This run uses the IHP SG13G2 PDK with a modified .lib file. The gates' delay, capacitance and power values were changed, so the results differ from those of the original IHP SG13G2. The other PDK files (.lef, .gds, wire RC) are unchanged.

`config.mk`:
```
export PLATFORM = ihp-sg13g2
export DESIGN_NAME = dmem_arbiter4
export DESIGN_NICKNAME = d
export VERILOG_FILES = /design/src/rtl/dmem_arb_pkg.sv /design/src/rtl/rr_pick.sv /design/src/rtl/dmem_arbiter4.sv
export SDC_FILE = /design/constraint.sdc
export NUM_CORES = 1
export LEC_CHECK = 0
export BUFFER_PORTS_ARGS = -buffer_cell sg13g2_buf_4
export CORE_UTILIZATION = 43
export CTS_CLUSTER_DIAMETER = 200
export DETAILED_ROUTE_END_ITERATION = 6
export GPL_TIMING_DRIVEN = 0
export LIB_FILES = /design/modified/sg13g2_stdcell_typ_1p20V_25C.lib
export PLACE_DENSITY = 0.83
export REMOVE_ABC_BUFFERS = 1
export SLEW_MARGIN = 20
export SYNTH_ARGS = -nofsm -noshare
export SYNTH_HDL_FRONTEND = slang
export SYNTH_SLANG_ARGS = --single-unit
```
`constraint.sdc`:
```
create_clock -name clk -period 1.5 [get_ports clk]
set_input_delay 0.15 -clock clk [delete_from_list [all_inputs] [get_ports clk]]
set_output_delay 0.15 -clock clk [all_outputs]
set_load 0.01 [all_outputs]
```
`src/rtl/dmem_arb_pkg.sv`:
```
// Shared definitions for the four-core data-memory arbiter: FSM state
// encoding and the default geometry of the core/RAM interface.
package dmem_arb_pkg;

  localparam int NCORES_DEF = 4;
  localparam int AW_DEF     = 8;
  localparam int DW_DEF     = 8;

  // FREE: idle, sampling requests. ISSUE: RAM sees address (and write strobe).
  // WAITQ: read data arrives from RAM. DONE: completion pulse to the winner.
  typedef enum logic [1:0] {
    FREE  = 2'd0,
    ISSUE = 2'd1,
    WAITQ = 2'd2,
    DONE  = 2'd3
  } state_t;

endpackage

```
`src/rtl/rr_pick.sv`:
```
// Round-robin picker: scans the request vector starting at ptr and wrapping
// modulo N, returning a one-hot grant for the first requester found.
module rr_pick #(
  parameter int N  = 4,
  parameter int PW = (N > 1) ? $clog2(N) : 1
) (
  input  logic [N-1:0]  req,
  input  logic [PW-1:0] ptr,
  output logic [N-1:0]  grant,
  output logic          valid
);

  // Walk the N candidates in priority order ptr, ptr+1, ... and take the first.
  always_comb begin
    int          sum;
    logic [PW-1:0] idx;
    grant = '0;
    valid = 1'b0;
    for (int k = 0; k < N; k++) begin
      sum = int'(ptr) + k;
      if (sum >= N) sum = sum - N;
      idx = PW'(sum);
      if (!valid && req[idx]) begin
        grant[idx] = 1'b1;
        valid      = 1'b1;
      end
    end
  end

endmodule

```
`src/rtl/dmem_arbiter4.sv`:
```
// Arbiter that shares one single-port synchronous RAM among NCORES cores.
// One access is in flight at a time; the winner is chosen round-robin.
//
// Core handshake: core i raises rden[i] and/or wren[i] (both = write) with its
// Address/Din slice held stable while the arbiter is FREE. The request is
// latched on the edge at the end of a FREE cycle and later inputs are ignored
// until completion. acq[i] pulses for exactly one cycle when the access is
// complete (read data already on Dq); the core must drop its request in the
// following cycle or it will be seen as a new request.
module dmem_arbiter4
  import dmem_arb_pkg::*;
#(
  parameter int NCORES = NCORES_DEF,
  parameter int AW     = AW_DEF,
  parameter int DW     = DW_DEF
) (
  input  logic                 clk,
  input  logic                 rst,
  input  logic [NCORES-1:0]    rden,
  input  logic [NCORES-1:0]    wren,
  input  logic [NCORES*AW-1:0] Address,
  input  logic [NCORES*DW-1:0] Din,
  input  logic [DW-1:0]        RAMq,
  output logic [NCORES-1:0]    acq,
  output logic [DW-1:0]        Dq,
  output logic                 busy,
  output logic [AW-1:0]        RAMAddress,
  output logic [DW-1:0]        RAMDin,
  output logic                 RAMwren,
  output logic [1:0]           dbg_state
);

  localparam int PW = (NCORES > 1) ? $clog2(NCORES) : 1;

  state_t              state;
  logic [PW-1:0]       ptr;
  logic [PW-1:0]       g;
  logic [NCORES-1:0]   g_oh;
  logic                op_wr;

  logic [NCORES-1:0]   req;
  logic [NCORES-1:0]   grant;
  logic                grant_valid;
  logic [PW-1:0]       win_idx;
  logic [AW-1:0]       win_addr;
  logic [DW-1:0]       win_din;
  logic                win_wr;

  assign req = rden | wren;

  rr_pick #(
    .N  (NCORES),
    .PW (PW)
  ) u_rr_pick (
    .req   (req),
    .ptr   (ptr),
    .grant (grant),
    .valid (grant_valid)
  );

  // Decode the one-hot grant into the winner's index, address, data and op.
  always_comb begin
    win_idx  = '0;
    win_addr = '0;
    win_din  = '0;
    win_wr   = 1'b0;
    for (int i = 0; i < NCORES; i++) begin
      if (grant[i]) begin
        win_idx  = PW'(i);
        win_addr = Address[i*AW +: AW];
        win_din  = Din[i*DW +: DW];
        win_wr   = wren[i];
      end
    end
  end

  // Arbitration FSM; every output except busy/dbg_state is a register here.
  always_ff @(posedge clk) begin
    if (rst) begin
      state      <= FREE;
      ptr        <= '0;
      g          <= '0;
      g_oh       <= '0;
      op_wr      <= 1'b0;
      acq        <= '0;
      Dq         <= '0;
      RAMAddress <= '0;
      RAMDin     <= '0;
      RAMwren    <= 1'b0;
    end else begin
      acq     <= '0;
      RAMwren <= 1'b0;
      case (state)
        FREE: begin
          if (grant_valid) begin
            g          <= win_idx;
            g_oh       <= grant;
            op_wr      <= win_wr;
            RAMAddress <= win_addr;
            RAMDin     <= win_din;
            RAMwren    <= win_wr;
            state      <= ISSUE;
          end
        end
        ISSUE: begin
          // A write is committed by the RAM at the end of this cycle, so it
          // can complete immediately; a read still needs its data cycle.
          if (op_wr) begin
            acq   <= g_oh;
            state <= DONE;
          end else begin
            state <= WAITQ;
          end
        end
        WAITQ: begin
          Dq    <= RAMq;
          acq   <= g_oh;
          state <= DONE;
        end
        DONE: begin
          ptr   <= (g == PW'(NCORES - 1)) ? '0 : g + 1'b1;
          state <= FREE;
        end
        default: state <= FREE;
      endcase
    end
  end

  assign busy      = (state != FREE);
  assign dbg_state = state;

endmodule

```
`ihp-sg13g2_excerpts/config.mk`:
```
# Some lines of ihp-sg13g2/config.mk
# A value set with ?= is a default, which the design's own settings replace.
export DONT_USE_CELLS += \
sg13g2_lgcp_1 \
sg13g2_sighold \
sg13g2_slgcp_1 \
sg13g2_dfrbp_2
export IO_PLACER_V ?= Metal2
export IO_PLACER_H ?= Metal3
export MIN_ROUTING_LAYER    ?= Metal2
export MAX_ROUTING_LAYER    ?= Metal5
```
`ihp-sg13g2_excerpts/tech.lef`:
```
# Some lines of ihp-sg13g2/lef/sg13g2_tech.lef
LAYER Metal2
  TYPE ROUTING ;
  DIRECTION VERTICAL ;
  PITCH 0.48 ;
  WIDTH 0.20 ;
END Metal2
LAYER Metal3
  TYPE ROUTING ;
  DIRECTION HORIZONTAL ;
  PITCH 0.42 ;
  WIDTH 0.20 ;
END Metal3
LAYER Metal4
  TYPE ROUTING ;
  DIRECTION VERTICAL ;
  PITCH 0.48 ;
  WIDTH 0.20 ;
END Metal4
LAYER Metal5
  TYPE ROUTING ;
  DIRECTION HORIZONTAL ;
  PITCH 0.42 ;
  WIDTH 0.20 ;
END Metal5
# Some lines of ihp-sg13g2/lef/sg13g2_stdcell.lef
SITE CoreSite
  CLASS CORE ;
  SIZE 0.48 BY 3.78 ;
END CoreSite
```
`ihp-sg13g2_excerpts/setRC.tcl`:
```
# Some lines of ihp-sg13g2/setRC.tcl
# Resistance in kohm and capacitance in pF, per um of wire. Final timing uses extracted values instead.
set_layer_rc -layer Metal2 -resistance 2.53519E-03 -capacitance 1.69121E-04
set_layer_rc -layer Metal3 -resistance 1.54329E-03 -capacitance 1.82832E-04
set_layer_rc -layer Metal4 -resistance 6.31424E-04 -capacitance 1.66454E-04
set_layer_rc -layer Metal5 -resistance 6.84051E-04 -capacitance 8.57431E-05
set_wire_rc -signal -resistance 2.07259E-03 -capacitance 1.73072E-04
set_wire_rc -clock -resistance 2.48603E-03 -capacitance 1.44812E-04
```
`ihp-sg13g2_excerpts/modified/cells.lib`:
```
/* Modified .lib (not the original IHP SG13G2 values) */
/* An excerpt, not the whole library; the values are the modified ones that the flow read. Cells:
   for some kinds of gate, the type with the most instances after synthesis of the first run. It
   also covers part of the worst setup path after synthesis of the first run. Delay tables are given
   for some arcs of that path, cut to the rows and columns near its slews and loads. Where several
   tables fit an arc's edges, the slowest sets its delay; tables that set no delay on this path are
   left out. The other tables are samples, cut to their first index points. Other cells, attributes
   and tables are omitted. */
/* /design/modified/sg13g2_stdcell_typ_1p20V_25C.lib (modified) */
library (sg13g2_stdcell_typ_1p20V_25C) {
  delay_model : table_lookup;
  capacitive_load_unit (1,pf);
  leakage_power_unit : "1pW";
  time_unit : "1ns";
  voltage_unit : "1V";
  nom_voltage : 1.2;
  power_lut_template (POWER_7x7ds1) {
    variable_1 : input_transition_time;
    variable_2 : total_output_net_capacitance;
  }
  lu_table_template (TIMING_DELAY_7x7ds1) {
    variable_1 : input_net_transition;
    variable_2 : total_output_net_capacitance;
  }
  power_lut_template (passive_POWER_7x1ds1) {
    variable_1 : input_transition_time;
  }
  cell (sg13g2_a21oi_2) {
    area : 14.5152;
    pin (Y) {
      direction : "output";
      function : "!((A1*A2)+B1)";
      timing () {
        related_pin : "A2";
        timing_sense : negative_unate;
        timing_type : combinational;
        cell_fall (TIMING_DELAY_7x7ds1) {
          index_1 ("0.0966, 0.174");
          index_2 ("0.001, 0.0468");
          values ( \
            "0.108547, 0.276993", \
            "0.136886, 0.327976" \
          );
        }
      }
    }
    pin (A1) {
      direction : "input";
      capacitance : 0.00523174;
    }
    pin (A2) {
      direction : "input";
      capacitance : 0.00547225;
    }
    pin (B1) {
      direction : "input";
      capacitance : 0.0050761;
    }
  }
  cell (sg13g2_a221oi_1) {
    area : 14.5152;
    cell_leakage_power : 82.0851;
    pin (Y) {
      direction : "output";
      function : "!((A1*A2)+(B1*B2)+C1)";
      timing () {
        related_pin : "A2";
        timing_sense : negative_unate;
        timing_type : combinational;
        when : "(A1 * !B1 * !B2 * !C1)";
        cell_fall (TIMING_DELAY_7x7ds1) {
          index_1 ("0.0186, 0.0966");
          index_2 ("0.001, 0.0234");
          values ( \
            "0.0872201, 0.245398", \
            "0.139662, 0.304404" \
          );
        }
      }
      internal_power () {
        related_pin : "C1";
        rise_power (POWER_7x7ds1) {
          index_1 ("0.0186, 0.0966");
          index_2 ("0.001, 0.0234");
          values ( \
            "0.00546346, 0.00592154", \
            "0.00525341, 0.00557119" \
          );
        }
      }
    }
    pin (A1) {
      direction : "input";
      capacitance : 0.0026699;
    }
    pin (A2) {
      direction : "input";
      capacitance : 0.00270222;
    }
    pin (B1) {
      direction : "input";
      capacitance : 0.00263208;
    }
    pin (B2) {
      direction : "input";
      capacitance : 0.00271853;
    }
    pin (C1) {
      direction : "input";
      capacitance : 0.00257031;
    }
  }
  cell (sg13g2_and2_1) {
    area : 9.072;
    cell_leakage_power : 144.491;
    pin (X) {
      direction : "output";
      function : "(A*B)";
      timing () {
        related_pin : "A";
        timing_sense : positive_unate;
        timing_type : combinational;
        cell_rise (TIMING_DELAY_7x7ds1) {
          index_1 ("0.0186, 0.0966");
          index_2 ("0.001, 0.0234, 0.039");
          values ( \
            "0.0616567, 0.125626, 0.16627", \
            "0.0915931, 0.156468, 0.197041" \
          );
        }
      }
    }
    pin (A) {
      direction : "input";
      capacitance : 0.00223745;
    }
    pin (B) {
      direction : "input";
      capacitance : 0.00223179;
    }
  }
  cell (sg13g2_buf_2) {
    area : 9.072;
    cell_leakage_power : 119.82;
    pin (X) {
      direction : "output";
      function : "A";
    }
    pin (A) {
      direction : "input";
      capacitance : 0.00324788;
    }
  }
  cell (sg13g2_buf_8) {
    area : 23.5872;
    pin (X) {
      direction : "output";
      function : "A";
      timing () {
        related_pin : "A";
        timing_sense : positive_unate;
        timing_type : combinational;
        cell_rise (TIMING_DELAY_7x7ds1) {
          index_1 ("0.0966, 0.174, 0.3294");
          index_2 ("0.001, 0.1872");
          values ( \
            "0.162064, 0.290112", \
            "0.204617, 0.336063", \
            "0.26615, 0.405317" \
          );
        }
      }
    }
    pin (A) {
      direction : "input";
      capacitance : 0.0106216;
    }
  }
  cell (sg13g2_dfrbpq_1) {
    area : 48.9888;
    cell_leakage_power : 418.623;
    pin (Q) {
      direction : "output";
      function : "IQ";
      timing () {
        related_pin : "CLK";
        timing_sense : non_unate;
        timing_type : rising_edge;
        cell_rise (TIMING_DELAY_7x7ds1) {
          index_1 ("0.0186, 0.0966, 0.174");
          index_2 ("0.001, 0.0234, 0.039");
          values ( \
            "0.162564, 0.230418, 0.275467", \
            "0.201638, 0.27009, 0.315259", \
            "0.228334, 0.29666, 0.341818" \
          );
        }
      }
    }
    pin (CLK) {
      direction : "input";
      capacitance : 0.00335131;
      internal_power () {
        rise_power (passive_POWER_7x1ds1) {
          index_1 ("0.0186, 0.0966, 0.174");
          values ( \
            "0.0140294, 0.0135388, 0.0135724" \
          );
        }
      }
    }
    pin (D) {
      direction : "input";
      capacitance : 0.00171774;
    }
    pin (RESET_B) {
      direction : "input";
      capacitance : 0.00615486;
    }
    ff (IQ,IQN) {
      clear : "RESET_B'";
      clocked_on : "CLK";
      next_state : "D";
    }
  }
  cell (sg13g2_inv_1) {
    area : 5.4432;
    cell_leakage_power : 40.9521;
    pin (Y) {
      direction : "output";
      function : "!(A)";
      timing () {
        related_pin : "A";
        timing_sense : negative_unate;
        timing_type : combinational;
        cell_rise (TIMING_DELAY_7x7ds1) {
          index_1 ("0.0186, 0.0966");
          index_2 ("0.001, 0.0234");
          values ( \
            "0.0236494, 0.0976314", \
            "0.0458084, 0.146486" \
          );
        }
      }
    }
    pin (A) {
      direction : "input";
      capacitance : 0.00321154;
    }
  }
  cell (sg13g2_mux2_1) {
    area : 18.144;
    cell_leakage_power : 184.754;
    pin (X) {
      direction : "output";
      function : "(!S*A0)+(S*A1)";
      timing () {
        related_pin : "A0";
        timing_sense : positive_unate;
        timing_type : combinational;
        cell_rise (TIMING_DELAY_7x7ds1) {
          index_1 ("0.0186, 0.0966");
          index_2 ("0.001, 0.0234, 0.039");
          values ( \
            "0.119754, 0.2268, 0.294086", \
            "0.173586, 0.281136, 0.348568" \
          );
        }
      }
    }
    pin (A0) {
      direction : "input";
      capacitance : 0.00311422;
    }
    pin (A1) {
      direction : "input";
      capacitance : 0.00323076;
    }
    pin (S) {
      direction : "input";
      capacitance : 0.00565635;
    }
  }
  cell (sg13g2_nand2_1) {
    area : 7.2576;
    cell_leakage_power : 73.9335;
    pin (Y) {
      direction : "output";
      function : "!(A*B)";
      timing () {
        related_pin : "A";
        timing_sense : negative_unate;
        timing_type : combinational;
        cell_rise (TIMING_DELAY_7x7ds1) {
          index_1 ("0.0186, 0.0966, 0.174");
          index_2 ("0.001, 0.0234, 0.039");
          values ( \
            "0.0338498, 0.129422, 0.193843", \
            "0.0651213, 0.192974, 0.259694", \
            "0.0807272, 0.243329, 0.318017" \
          );
        }
      }
      internal_power () {
        related_pin : "B";
        rise_power (POWER_7x7ds1) {
          index_1 ("0.0186, 0.0966, 0.174");
          index_2 ("0.001, 0.0234");
          values ( \
            "0.00220587, 0.00237271", \
            "0.00203336, 0.00221878", \
            "0.00216492, 0.00214904" \
          );
        }
      }
    }
    pin (A) {
      direction : "input";
      capacitance : 0.00363627;
    }
    pin (B) {
      direction : "input";
      capacitance : 0.00375243;
    }
  }
  cell (sg13g2_nor2_2) {
    area : 10.8864;
    pin (Y) {
      direction : "output";
      function : "!(A+B)";
      timing () {
        related_pin : "A";
        timing_sense : negative_unate;
        timing_type : combinational;
        cell_rise (TIMING_DELAY_7x7ds1) {
          index_1 ("0.0186, 0.0966, 0.174");
          index_2 ("0.0234, 0.039");
          values ( \
            "0.120009, 0.171263", \
            "0.154695, 0.206848", \
            "0.181625, 0.23682" \
          );
        }
      }
    }
    pin (A) {
      direction : "input";
      capacitance : 0.00690595;
    }
    pin (B) {
      direction : "input";
      capacitance : 0.00666914;
    }
  }
  cell (sg13g2_nor3_1) {
    area : 9.072;
    cell_leakage_power : 66.5589;
    pin (Y) {
      direction : "output";
      function : "!(A+B+C)";
    }
    pin (A) {
      direction : "input";
      capacitance : 0.00358307;
    }
    pin (B) {
      direction : "input";
      capacitance : 0.00359649;
    }
    pin (C) {
      direction : "input";
      capacitance : 0.00344952;
    }
  }
  cell (sg13g2_o21ai_1) {
    area : 9.072;
    cell_leakage_power : 83.5824;
    pin (Y) {
      direction : "output";
      function : "!((A1+A2)*B1)";
      timing () {
        related_pin : "A1";
        timing_sense : negative_unate;
        timing_type : combinational;
        cell_rise (TIMING_DELAY_7x7ds1) {
          index_1 ("0.0186, 0.0966");
          index_2 ("0.001, 0.0234");
          values ( \
            "0.0675099, 0.225863", \
            "0.0963018, 0.258592" \
          );
        }
      }
    }
    pin (A1) {
      direction : "input";
      capacitance : 0.00296696;
    }
    pin (A2) {
      direction : "input";
      capacitance : 0.00293973;
    }
    pin (B1) {
      direction : "input";
      capacitance : 0.00282447;
    }
  }
  cell (sg13g2_or2_1) {
    area : 9.072;
    cell_leakage_power : 74.6817;
    pin (X) {
      direction : "output";
      function : "(A+B)";
      timing () {
        related_pin : "A";
        timing_sense : positive_unate;
        timing_type : combinational;
        cell_rise (TIMING_DELAY_7x7ds1) {
          index_1 ("0.0186, 0.0966, 0.174");
          index_2 ("0.001, 0.0234");
          values ( \
            "0.0518574, 0.112554", \
            "0.086048, 0.147226", \
            "0.108097, 0.170075" \
          );
        }
      }
    }
    pin (A) {
      direction : "input";
      capacitance : 0.00254281;
    }
    pin (B) {
      direction : "input";
      capacitance : 0.00236603;
    }
  }
  cell (sg13g2_tiehi) {
    area : 7.2576;
    cell_leakage_power : 32.517;
    pin (L_HI) {
      direction : "output";
      function : "1";
    }
  }
  cell (sg13g2_xnor2_1) {
    area : 14.5152;
    cell_leakage_power : 165.552;
    pin (Y) {
      direction : "output";
      function : "!(A^B)";
      timing () {
        related_pin : "A";
        timing_sense : non_unate;
        timing_type : combinational;
        cell_rise (TIMING_DELAY_7x7ds1) {
          index_1 ("0.0186, 0.0966");
          index_2 ("0.001, 0.0234");
          values ( \
            "0.0783304, 0.268438", \
            "0.11799, 0.31476" \
          );
        }
      }
    }
    pin (A) {
      direction : "input";
      capacitance : 0.00663371;
    }
    pin (B) {
      direction : "input";
      capacitance : 0.00600421;
    }
  }
}
```
The following results are with the modified .lib, not the original.
The excerpt's cells in the synthesized netlist of the first run
{ "synth_cell_usage": {"columns": ["cell_type", "n", "total_area_um2"], "rows": [
  ["dfrbpq_1", 40, 1959.6],
  ["a221oi_1", 36, 522.5],
  ["nand2_1", 21, 152.4],
  ["inv_1", 21, 114.3],
  ["nor3_1", 8, 72.6],
  ["nor2_2", 5, 54.4],
  ["buf_2", 5, 45.4],
  ["o21ai_1", 5, 45.4],
  ["buf_8", 4, 94.3],
  ["and2_1", 4, 36.3],
  ["or2_1", 2, 18.1],
  ["mux2_1", 1, 18.1],
  ["a21oi_2", 1, 14.5],
  ["xnor2_1", 1, 14.5],
  ["tiehi", 1, 7.3],
  ["types not in the excerpt (12)", 65, 638.0],
  ["all cells", 220, 3807.7]
]} }

Slew, load and delay along the worst setup path after synthesis of the first run
Ideal clock, no wire load.
{ "synth_path_start": {"path_type": "input to register", "input_arrival_ns": 0.1500} }
{ "synth_path_arcs": {"columns": ["cell_type", "arc", "edges", "input_slew_ns", "load_cap_pF", "cell_delay_ns"], "rows": [
  ["nor2_2", "A -> Y", "fall -> rise", 0.0000, 0.0242, 0.1145],
  ["a21oi_2", "A2 -> Y", "rise -> fall", 0.1301, 0.0025, 0.1267],
  ["a221oi_1", "C1 -> Y", "fall -> rise", 0.0638, 0.0088, 0.2155],
  ["nor2b_2", "B_N -> Y", "rise -> rise", 0.2861, 0.0328, 0.2982],
  ["buf_8", "A -> X", "rise -> rise", 0.1723, 0.0295, 0.2238],
  ["a221oi_1", "A2 -> Y", "rise -> fall", 0.0608, 0.0026, 0.1274],
  ["a221oi_1", "B1 -> Y", "fall -> rise", 0.1056, 0.0017, 0.2067]
]} }
{ "synth_path_end": {"t_arrival_ns": 1.4628, "required_time_ns": 1.3357, "setup_slack_ns": -0.1271} }

The following results are with the modified .lib, not the original.
==> results.json, run 1 <==
{
  "status": "finished with violations",
  "violations": "setup timing",
  "intPower_uw": 2594,
  "power.share.sequential": 0.636,
  "antenna_found_initial": 0,
  "placed_cell_area_um2": 5723,
  "rr_endpoint": "RAMAddress[2]",
  "r2r-start": "ptr[0]",
  "path_clk_slew_ps": 90,
  "syn_area_um2": 3808,
  "power_leakage_uw": 0.1228,
  "clock.fmax_mhz": 536.7,
  "worstSetupStartpointType": "flop",
  "num_antenna_cells": 0,
  "whs_ps": 59.13,
  "ioPinCount": 114,
  "cts_sinks": 40,
  "min_path_type": "input pin to flop",
  "finalCritPeriodShare": 1.242,
  "fin_util": 0.7415,
  "die_y_um": 129.1,
  "numPlacedInstances": 384,
  "grt_max_degree": 9,
  "synth-seq-cells": 40,
  "swShare": 0.1715,
  "num-fill-cells": 359,
  "hp-start": "Din[6]",
  "drive_gt1_frac": 0.3855,
  "ir_drop_v": 0.006036,
  "grt_setup_unrepaired": "yes",
  "tns_ps": -5242,
  "synth_cells": 220,
  "rows": 24,
  "path_common_cell": "a221oi_1",
  "cts_tree": "built",
  "r2r_setup_slack_ps": -360,
  "insertion_delay_ps": 460,
  "clkPwrFrac": 0.168,
  "syn_area_per_cell_um2": 17.31,
  "syn_to_final_growth_pct": 65.32,
  "max_stage_delay_ps": 350,
  "finalHoldViolCount": 0,
  "p_per_area_nw_per_um2": 497.4,
  "critPathMaxFanout": 6,
  "dieArea_um2": 16670,
  "stdcell_area_um2": 6296,
  "worst_ep_arrival_time_ps": 2150,
  "min_period_ps": 1863,
  "synth_top_cell_by_area": "dfrbpq_1",
  "worstSetupEndpointType": "flop",
  "drc": 0,
  "grt_pass1_wl_um": 17060,
  "final_max_slew_viol_count": 0,
  "tightest_slew_ps": 383.5,
  "required_ps": 1790,
  "initial_core_util": 0.4485,
  "nets": 499,
  "viasPerCell": 5.754,
  "hold_path_depth": 3,
  "synth_top_cell_area_share": 0.5146,
  "path_cells": "nor2_2 > a221oi_1 > nor2b_2 > buf_8 > a221oi_1 > a221oi_1",
  "detail_route.wl_per_cell_um": 27.80,
  "worst-setup-path-type": "flop to flop",
  "yosys_warnings": 1,
  "ys_types": 27,
  "combPwrFrac": 0.196,
  "port_buffers": 113,
  "grt_pass1_vias": 2445,
  "synthTopCellsByArea": "dfrbpq_1 51%, a221oi_1 14%, a22oi_1 5.1%",
  "floorplan.die.width_um": 129.1,
  "r2r.worst_path.cells": 6,
  "cp_slowest_cell": "a221oi_1",
  "seq_area_frac_synth": 0.5146,
  "final_common_cell": "buf_4",
  "maxCapViolCount": 0,
  "worst_slack_ps": -363.2,
  "power_switching_uw": 537.2,
  "cts-root-buf": "buf_4",
  "clk_path_buf_depth": 2,
  "mostFrequentLayoutCells": "122 x buf_4, 40 x tiehi, 36 x dfrbpq_1, 36 x a221oi_1, 25 x buf_1",
  "fin_skew_ps": 12.19,
  "gp_congestion": 0.5993,
  "ant_nets": 0,
  "htree_levels": 3,
  "dp_hpwl_um": 8589,
  "tapCellCount": 0,
  "vias": 2388,
  "grtUsageTotal": 0.09608,
  "grt_remaining_overflow": 0,
  "core_um2": 8491,
  "slew_headroom": 0.8471,
  "setup_viol_count_final": 21,
  "numCtsBuffers": 9,
  "drv_fanout": 0,
  "dr.pass1.iters": 4,
  "final_cells": 415,
  "drt_iter0_drc": 186,
  "wirelength_um": 11540,
  "min_to": "RAMDin[6]"
}
[worst max-delay path: cells and delay by family, from the launching register on]
kind | cells | cell delay, ps
AO/OA/AOI/OAI | 3 | 800
buffers and inverters | 1 | 250
AND/OR/NAND/NOR | 2 | 420
flip-flops | 1 | 240
[state kept, by name, summed over array words and instances, names as in the netlist]
signal      cells
Dq              8
g_oh            4
RAMwren         1
g               2
dbg_state       2
acq             4
RAMDin          8
RAMAddress      8
op_wr           1
ptr             2
[cell families (layout without fill, tap and decap cells)]
group / count (synthesis) / after routing / synth area share
mux: 1 / 1 / 0.004765
xor+xnor: 1 / 1 / 0.003812
simple gates: 61 / 61 / 0.1368
flops: 40 / 40 / 0.5146
other cells: 1 / 40 / 0.001906
compound gates: 80 / 80 / 0.2543
buf+inv: 36 / 192 / 0.08386
[worst max path at each step]
stage / from / to / slack, ps / cells after the start
after floorplan: rden[3] / op_wr / -770 / 5
after global placement: wren[3] / op_wr / -1560 / 6
after detailed placement: ptr[1] / RAMAddress[5] / -1050 / 9
after CTS: ptr[1] / RAMAddress[5] / -360 / 8
after global routing: ptr[0] / RAMAddress[2] / -490 / 6
final: ptr[0] / RAMAddress[2] / -360 / 6
[repair_timing]
item                                   in CTS  in global routing
endpoints found under the hold margin       8                  0
setup buffers                              10                  9
resized for setup                          33                  7
hold buffers                                8                  0
pin swaps                                  16                 19
setup endpoints to repair                  24                 28
[through the flow]
stage	power, uW	setup WS (ps)
3_5_place_dp	2554	-1046
4_1_cts	3120	-359.7
2_1_floorplan	2232	-770.7
3_3_place_gp	2534	-1556
5_1_grt	3236	-486.4
6_report	3132	-363.2
[final cells by class]
type / count / area (um^2) / area share
timing repair buffer: 162 / 2228 / 0.3539
inverter: 21 / 119.8 / 0.01902
sequential: 40 / 1967 / 0.3124
clock buffer: 9 / 130.6 / 0.02075
tie: 40 / 290.3 / 0.04611
multi-input combinational: 143 / 1560 / 0.2478
[routing by layer]
layer | routed length [um] | vias to the layer above | share of wire | global-route usage
Metal3 | 5265 | 104 | 0.46 | 0.1541
Metal5 | 48 | - | 0.0042 | 0
Metal1 | - | 1205 | - | -
Metal2 | 5672 | 1072 | 0.49 | 0.2359
Metal4 | 553 | 7 | 0.048 | 0.004309
[cells in the mapped netlist]
library cell	instances
a21o_1	1
a21o_2	1
a21oi_1	18
a21oi_2	1
a221oi_1	36
a22oi_1	18
and2_1	4
buf_1	3
buf_2	5
buf_4	3
buf_8	4
dfrbpq_1	40
inv_1	21
mux2_1	1
nand2_1	21
nand2b_1	5
nand3_1	2
nor2_1	7
nor2_2	5
nor2b_1	4
nor2b_2	2
nor3_1	8
o21ai_1	5
or2_1	2
or2_2	1
tiehi	1
xnor2_1	1
[power groups by stage]
| stage | sequential, uW | combinational, uW | clock [uW] |
|---|---|---|---|
| final | 1990 | 614 | 526 |
| after global routing | 1990 | 655 | 587 |
| after CTS | 1990 | 590 | 542 |
| after detailed placement | 2030 | 525 | 0 |
| after global placement | 2030 | 507 | 0 |
| after floorplan | 2030 | 199 | 0 |
Note: power is estimated with default switching activity, not from simulation.
==> run 2: changes to the inputs <==
--- a/config.mk
+++ b/config.mk
@@ -11,9 +11,10 @@
 export DETAILED_ROUTE_END_ITERATION = 6
 export GPL_TIMING_DRIVEN = 0
 export LIB_FILES = /design/modified/sg13g2_stdcell_typ_1p20V_25C.lib
-export PLACE_DENSITY = 0.83
+export PLACE_DENSITY = 0.82
 export REMOVE_ABC_BUFFERS = 1
 export SLEW_MARGIN = 20
 export SYNTH_ARGS = -nofsm -noshare
 export SYNTH_HDL_FRONTEND = slang
+export SYNTH_HIERARCHICAL = 1
 export SYNTH_SLANG_ARGS = --single-unit
The following results are with the modified .lib, not the original.
==> run 2 against run 1 <==
Net effect: clock power barely moved; combinational power is 9.6% higher; routed wire length up 3.9%; via count rose by 1.1%; cell count rose by 5.5%; sequential share of layout area fell by 1.1 points; the run still ends with setup timing unresolved; sequential power barely moved; largest power group unchanged; global-route usage grew 0.30 points; maximum frequency is 12% lower; clock skew decreased by 1.1 ps.
==> results.json, run 2 <==
{
  "status": "finished with violations",
  "violations": "setup timing",
  "syn_to_final_growth_pct": 67.21,
  "seq_area_frac_synth": 0.5031,
  "power.share.sequential": 0.625,
  "intPower_uw": 2629,
  "insertion_delay_ps": 440,
  "path_clk_slew_ps": 90,
  "worstSetupStartpointType": "flop",
  "synth_most_common_cell": "dfrbpq_1",
  "drv_fanout": 0,
  "port_buffers": 113,
  "cp_slowest_cell": "a221oi_1",
  "metal2Wirelength_um": 6024,
  "tapCellCount": 0,
  "dieArea_um2": 16950,
  "finalHoldViolCount": 0,
  "synthFlopType": "dfrbpq_1",
  "grt_setup_unrepaired": "yes",
  "synth-seq-cells": 40,
  "slew_headroom": 0.8374,
  "worst_ep_arrival_time_ps": 2410,
  "r2r_setup_slack_ps": -620,
  "synthTopCellsByArea": "dfrbpq_1 50%, a21oi_1 8.6%, a221oi_1 5.6%",
  "max_stage_delay_ps": 330,
  "final_cells": 438,
  "path_cells": "a21o_1 > a221oi_1 > buf_2 > nor2b_2 > buf_8 > and2_2 > a221oi_1 > a21oi_1",
  "ant_nets": 0,
  "critPathMaxFanout": 8,
  "mostFrequentLayoutCells": "123 x buf_4, 40 x tiehi, 38 x dfrbpq_1",
  "drt_iter0_drc": 181,
  "syn_area_per_cell_um2": 16.03,
  "grtUsageTotal": 0.09906,
  "vias": 2415,
  "clkPwrFrac": 0.164,
  "final_common_cell": "buf_4",
  "floorplan.die.width_um": 130.2,
  "dp_hpwl_um": 9361,
  "die_y_um": 130.2,
  "yosys_warnings": 4,
  "fin_skew_ps": 11.04,
  "final_max_slew_viol_count": 0,
  "required_ps": 1780,
  "min_path_type": "input pin to flop",
  "dr_wl_metal4_um": 534,
  "core_um2": 8578,
  "initial_core_util": 0.4541,
  "cts_tree": "built",
  "dr.pass1.iters": 4,
  "ioPinCount": 114,
  "path_common_cell": "a221oi_1",
  "numCtsBuffers": 9,
  "clock.fmax_mhz": 470.6,
  "ir_drop_v": 0.003877,
  "detail_route.wl_per_cell_um": 27.37,
  "nets": 522,
  "grt_pass1_wl_um": 18640,
  "ys_types": 26,
  "setup_viol_count_final": 22,
  "synth_top_cell_by_area": "dfrbpq_1",
  "maxCapViolCount": 0,
  "wirelength_um": 11990,
  "numPlacedInstances": 411,
  "tns_ps": -11020,
  "combPwrFrac": 0.211,
  "min_period_ps": 2125,
  "drc": 0,
  "finalCritPeriodShare": 1.417,
  "wl_metal3_um": 5431,
  "whs_ps": 62.76,
  "power_switching_uw": 558.4,
  "swShare": 0.1752,
  "worstSetupEndpointType": "flop",
  "synth_top_cell_area_share": 0.5031,
  "maxUsedRoutingLayer": "Metal4",
  "grt_remaining_overflow": 0,
  "syn_area_um2": 3896,
  "power_leakage_uw": 0.1177,
  "grt_pass1_vias": 2657,
  "synth_cells": 243,
  "antenna_found_initial": 0,
  "num_antenna_cells": 0,
  "tightest_slew_ps": 407.6,
  "drive_gt1_frac": 0.3653,
  "cts_sinks": 40,
  "p_per_area_nw_per_um2": 489.4,
  "cts-root-buf": "buf_4",
  "num-fill-cells": 385,
  "htree_levels": 3,
  "ys_top_cells_by_count": "40 x dfrbpq_1, 37 x a21oi_1, 26 x nand2_1",
  "largest_registers": "Dq (8), RAMAddress (8), RAMDin (8)",
  "viasPerCell": 5.514,
  "clk_path_buf_depth": 2,
  "worst-setup-path-type": "flop to flop",
  "gp_congestion": 0.5984,
  "grt_max_degree": 9,
  "rows": 24,
  "power_uw": 3188,
  "worst_slack_ps": -624.9
}
## run 2: changes by cell type in the layout (fill, tap and decap cells not counted), moves of 3 or more
cell      before  now
nand2_2        0    3
o21ai_1        5   22
nand2b_1       5   20
buf_2          7   10
or2_1          2    5
nor2_2         6    3
nand2_1       21   25
inv_1         20    6
a221oi_1      36   15
a21o_1         0    8
nand3b_1       0    3
buf_1         25   16
a21oi_1       16   35
## run 2: cell families after synthesis
kind of cell / synth area share
buffers and inverters: 0.04099
AND/OR/NAND/NOR: 0.1826
XOR/XNOR: 0.003727
flip-flops: 0.5031
AO/OA/AOI/OAI: 0.2677
other: 0.001863
## run 2: path summary, 6_finish.rpt
| kind | startpoint | endpoint | cells after the start |
|---|---|---|---|
| worst min-delay path | Address[6] | RAMAddress[6] | 3 |
| worst max-delay path | ptr[1] | op_wr | 8 |
| worst max register to register | ptr[1] | op_wr | 8 |
| worst min register to register | g_oh[3] | acq[3] | 1 |
## run 2: timing repair
action	4_1_cts	5_1_grt
hold endpoints to repair	8	0
gates resized for setup	31	20
pin swaps	10	3
setup buffers	15	2
setup endpoints to repair	27	28
hold buffers	8	0
## run 2: critical path, delay by kind of cell (launching register included)
kind / cells / cell delay (ps)
compound gates: 4 / 1080
flops: 1 / 250
simple gates: 2 / 180
buf+inv: 2 / 450
## run 2: power by group through the flow
stage	clock (uW)	combinational (uW)	sequential (uW)
2_1_floorplan	0	216	2030
3_3_place_gp	0	527	2030
3_5_place_dp	0	562	2030
4_1_cts	539	631	1990
5_1_grt	577	720	2000
6_report	524	673	1990
## run 2: area by class of cell
type / count / area, um^2 / share of cell area
timing repair buffer: 160 / 2297 / 0.3526
clock buffer: 9 / 130.6 / 0.02006
tie: 40 / 290.3 / 0.04457
sequential: 40 / 1963 / 0.3014
multi-input combinational: 183 / 1800 / 0.2763
inverter: 6 / 32.66 / 0.005014
## run 2: layer usage
layer / global-route usage / up-vias
Metal2: 0.2508 / 1083
Metal1: - / 1262
Metal3: 0.1542 / 70
Metal4: 0.003837 / 0
Metal5: 0 / -
## run 2: through the flow
step / utilization / area [um^2] / setup WS (ps)
2_1_floorplan: - / 4052 / -978.9
3_3_place_gp: 0.6635 / 5692 / -2218
3_5_place_dp: 0.6880 / 5902 / -1214
4_1_cts: 0.7502 / 6436 / -648.8
5_1_grt: 0.7593 / 6514 / -790.7
6_report: 0.7593 / 6514 / -624.9
==> run 3: changes to the inputs <==
--- a/config.mk
+++ b/config.mk
@@ -6,7 +6,7 @@
 export NUM_CORES = 1
 export LEC_CHECK = 0
 export BUFFER_PORTS_ARGS = -buffer_cell sg13g2_buf_4
-export CORE_UTILIZATION = 43
+export CORE_UTILIZATION = 45
 export CTS_CLUSTER_DIAMETER = 200
 export DETAILED_ROUTE_END_ITERATION = 6
 export GPL_TIMING_DRIVEN = 0
==> constraint.sdc (replaced) <==
create_clock -name clk -period 1.97 [get_ports clk]
set_input_delay 0.197 -clock clk [delete_from_list [all_inputs] [get_ports clk]]
set_output_delay 0.197 -clock clk [all_outputs]
set_load 0.01 [all_outputs]
The following results are with the modified .lib, not the original.
==> run 3 against run 2 <==
Net effect: the run still ends with setup timing unresolved; setup slack improved by 510 ps; critical endpoint unchanged; flip-flop and latch count unchanged; clock power shrank 23%; first-iteration DRC count increased by 22%; cell count down 1.1%; hold slack lost 40 ps.
==> results.json, run 3 (same netlist as run 2, synthesis figures left out) <==
{
  "status": "finished with violations",
  "violations": "setup timing",
  "numCtsBuffers": 9,
  "wirelength_um": 11650,
  "r2r-start": "ptr[1]",
  "r2r.worst_path.cells": 8,
  "multi_input_area_um2": 1789,
  "num_antenna_cells": 0,
  "worstSetupStartpointType": "flop",
  "insertion_delay_ps": 450,
  "finalCritPeriodShare": 1.060,
  "worst-setup-path-type": "flop to flop",
  "hp-start": "RAMq[1]",
  "grt_pass1_vias": 2548,
  "worst_ep_arrival_time_ps": 2390,
  "gp_congestion": 0.5909,
  "dp_hpwl_um": 9308,
  "power_leakage_uw": 0.1150,
  "path_clk_slew_ps": 80,
  "antenna_found_initial": 0,
  "tapCellCount": 0,
  "grt_remaining_overflow": 0,
  "power_uw": 2395,
  "hold_path_depth": 3,
  "grtUsageTotal": 0.09868,
  "ant_nets": 0,
  "clock.fmax_mhz": 478.7,
  "min_period_ps": 2089,
  "cts-root-buf": "buf_4",
  "cts_tree": "built",
  "min_to": "Dq[1]",
  "setup_viol_count_final": 9,
  "drive_gt1_frac": 0.3372,
  "ioPinCount": 114,
  "grt_setup_unrepaired": "yes",
  "p_per_area_nw_per_um2": 380.8,
  "dieArea_um2": 16390,
  "htree_levels": 3,
  "tightest_slew_ps": 417.9,
  "fin_skew_ps": 14.23,
  "initial_core_util": 0.4635,
  "largest_registers": "Dq (8), RAMAddress (8), RAMDin (8)",
  "port_buffers": 113,
  "worstSetupEndpointType": "flop",
  "maxCapViolCount": 0,
  "critPathMaxFanout": 7,
  "die_y_um": 128.0,
  "slew_headroom": 0.8333,
  "tns_ps": -320.7,
  "finalHoldViolCount": 0,
  "core_um2": 8404,
  "clk_path_buf_depth": 2,
  "required_ps": 2270,
  "mostFrequentLayoutCells": "122 x buf_4, 40 x tiehi, 39 x dfrbpq_1",
  "drv_fanout": 0,
  "dr.pass1.iters": 4,
  "floorplan.die.width_um": 128.0,
  "drc": 0,
  "rows": 24,
  "cts_sinks": 40,
  "min_path_type": "input pin to flop",
  "num-fill-cells": 397,
  "drt_iter0_drc": 220,
  "viasPerCell": 5.610,
  "syn_to_final_growth_pct": 61.43,
  "pre_cts_slack_ps": -749.6,
  "grt_pass1_wl_um": 17470,
  "rr_endpoint": "op_wr",
  "grt_max_degree": 9,
  "ir_drop_v": 0.002351,
  "r2r_setup_slack_ps": -120,
  "register_area_um2": 1961,
  "detail_route.wl_per_cell_um": 26.90,
  "final_common_cell": "buf_4",
  "final_max_slew_viol_count": 0,
  "nets": 517,
  "worst_slack_ps": -119.0,
  "vias": 2429
}
[run 3: changes by cell type in the layout (fill, tap and decap cells not counted), sizes merged]
cell and delta:
buf +2, dlygate4sd3 -7
[run 3: worst max-delay path: stages, from the launching register on]
cell,delay (ps)
dfrbpq_2,240
a21o_1,190
a221oi_1,270
buf_2,310
nor2b_2,100
buf_8,170
and2_2,90
a221oi_1,350
a21oi_1,220
[run 3: worst max-delay path by stage]
stage	startpoint	slack [ps]	end	cells past startpoint
2_1_floorplan	rden[0]	-560	op_wr	7
3_3_place_gp	rden[0]	-1740	op_wr	8
3_5_place_dp	ptr[1]	-750	RAMDin[5]	10
4_1_cts	ptr[1]	-180	RAMAddress[6]	9
5_1_grt	ptr[1]	-300	op_wr	8
6_report	ptr[1]	-120	op_wr	8
[run 3: layout make-up]
class	instances	area share
inverter	6	0.005193
tie	40	0.04616
timing repair buffer	155	0.3315
sequential	40	0.3119
multi-input combinational	183	0.2845
clock buffer	9	0.02077
[run 3: metrics by stage]
| stage | util | hold slack [ps] | instance area (um^2) | cells |
|---|---|---|---|---|
| global placement | 0.6772 | 266.5 | 5692 | 382 |
| detailed placement | 0.7023 | 272.7 | 5902 | 411 |
| floorplan | - | 258.4 | 4052 | 269 |
| global route | 0.7483 | 2.206 | 6289 | 433 |
| CTS | 0.7381 | 6.581 | 6203 | 424 |
| finish | 0.7483 | 22.59 | 6289 | 433 |
[run 3: routing by layer]
layer / GRT usage / wire length [um] / up-vias
Metal5: 0 / 0 / -
Metal4: 0.004965 / 587 / 0
Metal3: 0.1580 / 5288 / 85
Metal2: 0.2418 / 5774 / 1097
Metal1: - / - / 1247
[run 3: what timing repair did]
action | 4_1_cts | 5_1_grt
hold buffers | 0 | 1
hold endpoints to repair | 0 | 1
pin swaps | 3 | 10
resized for setup | 25 | 4
setup buffers | 6 | 10
endpoints found under the setup margin | 21 | 19
[run 3: where the power goes]
group / total (uW) / internal (uW) / switching, uW
clock network: 401 / 202 / 199
logic: 478 / 287 / 191
registers: 1520 / 1480 / 31.8
total: 2390 / 1970 / 421
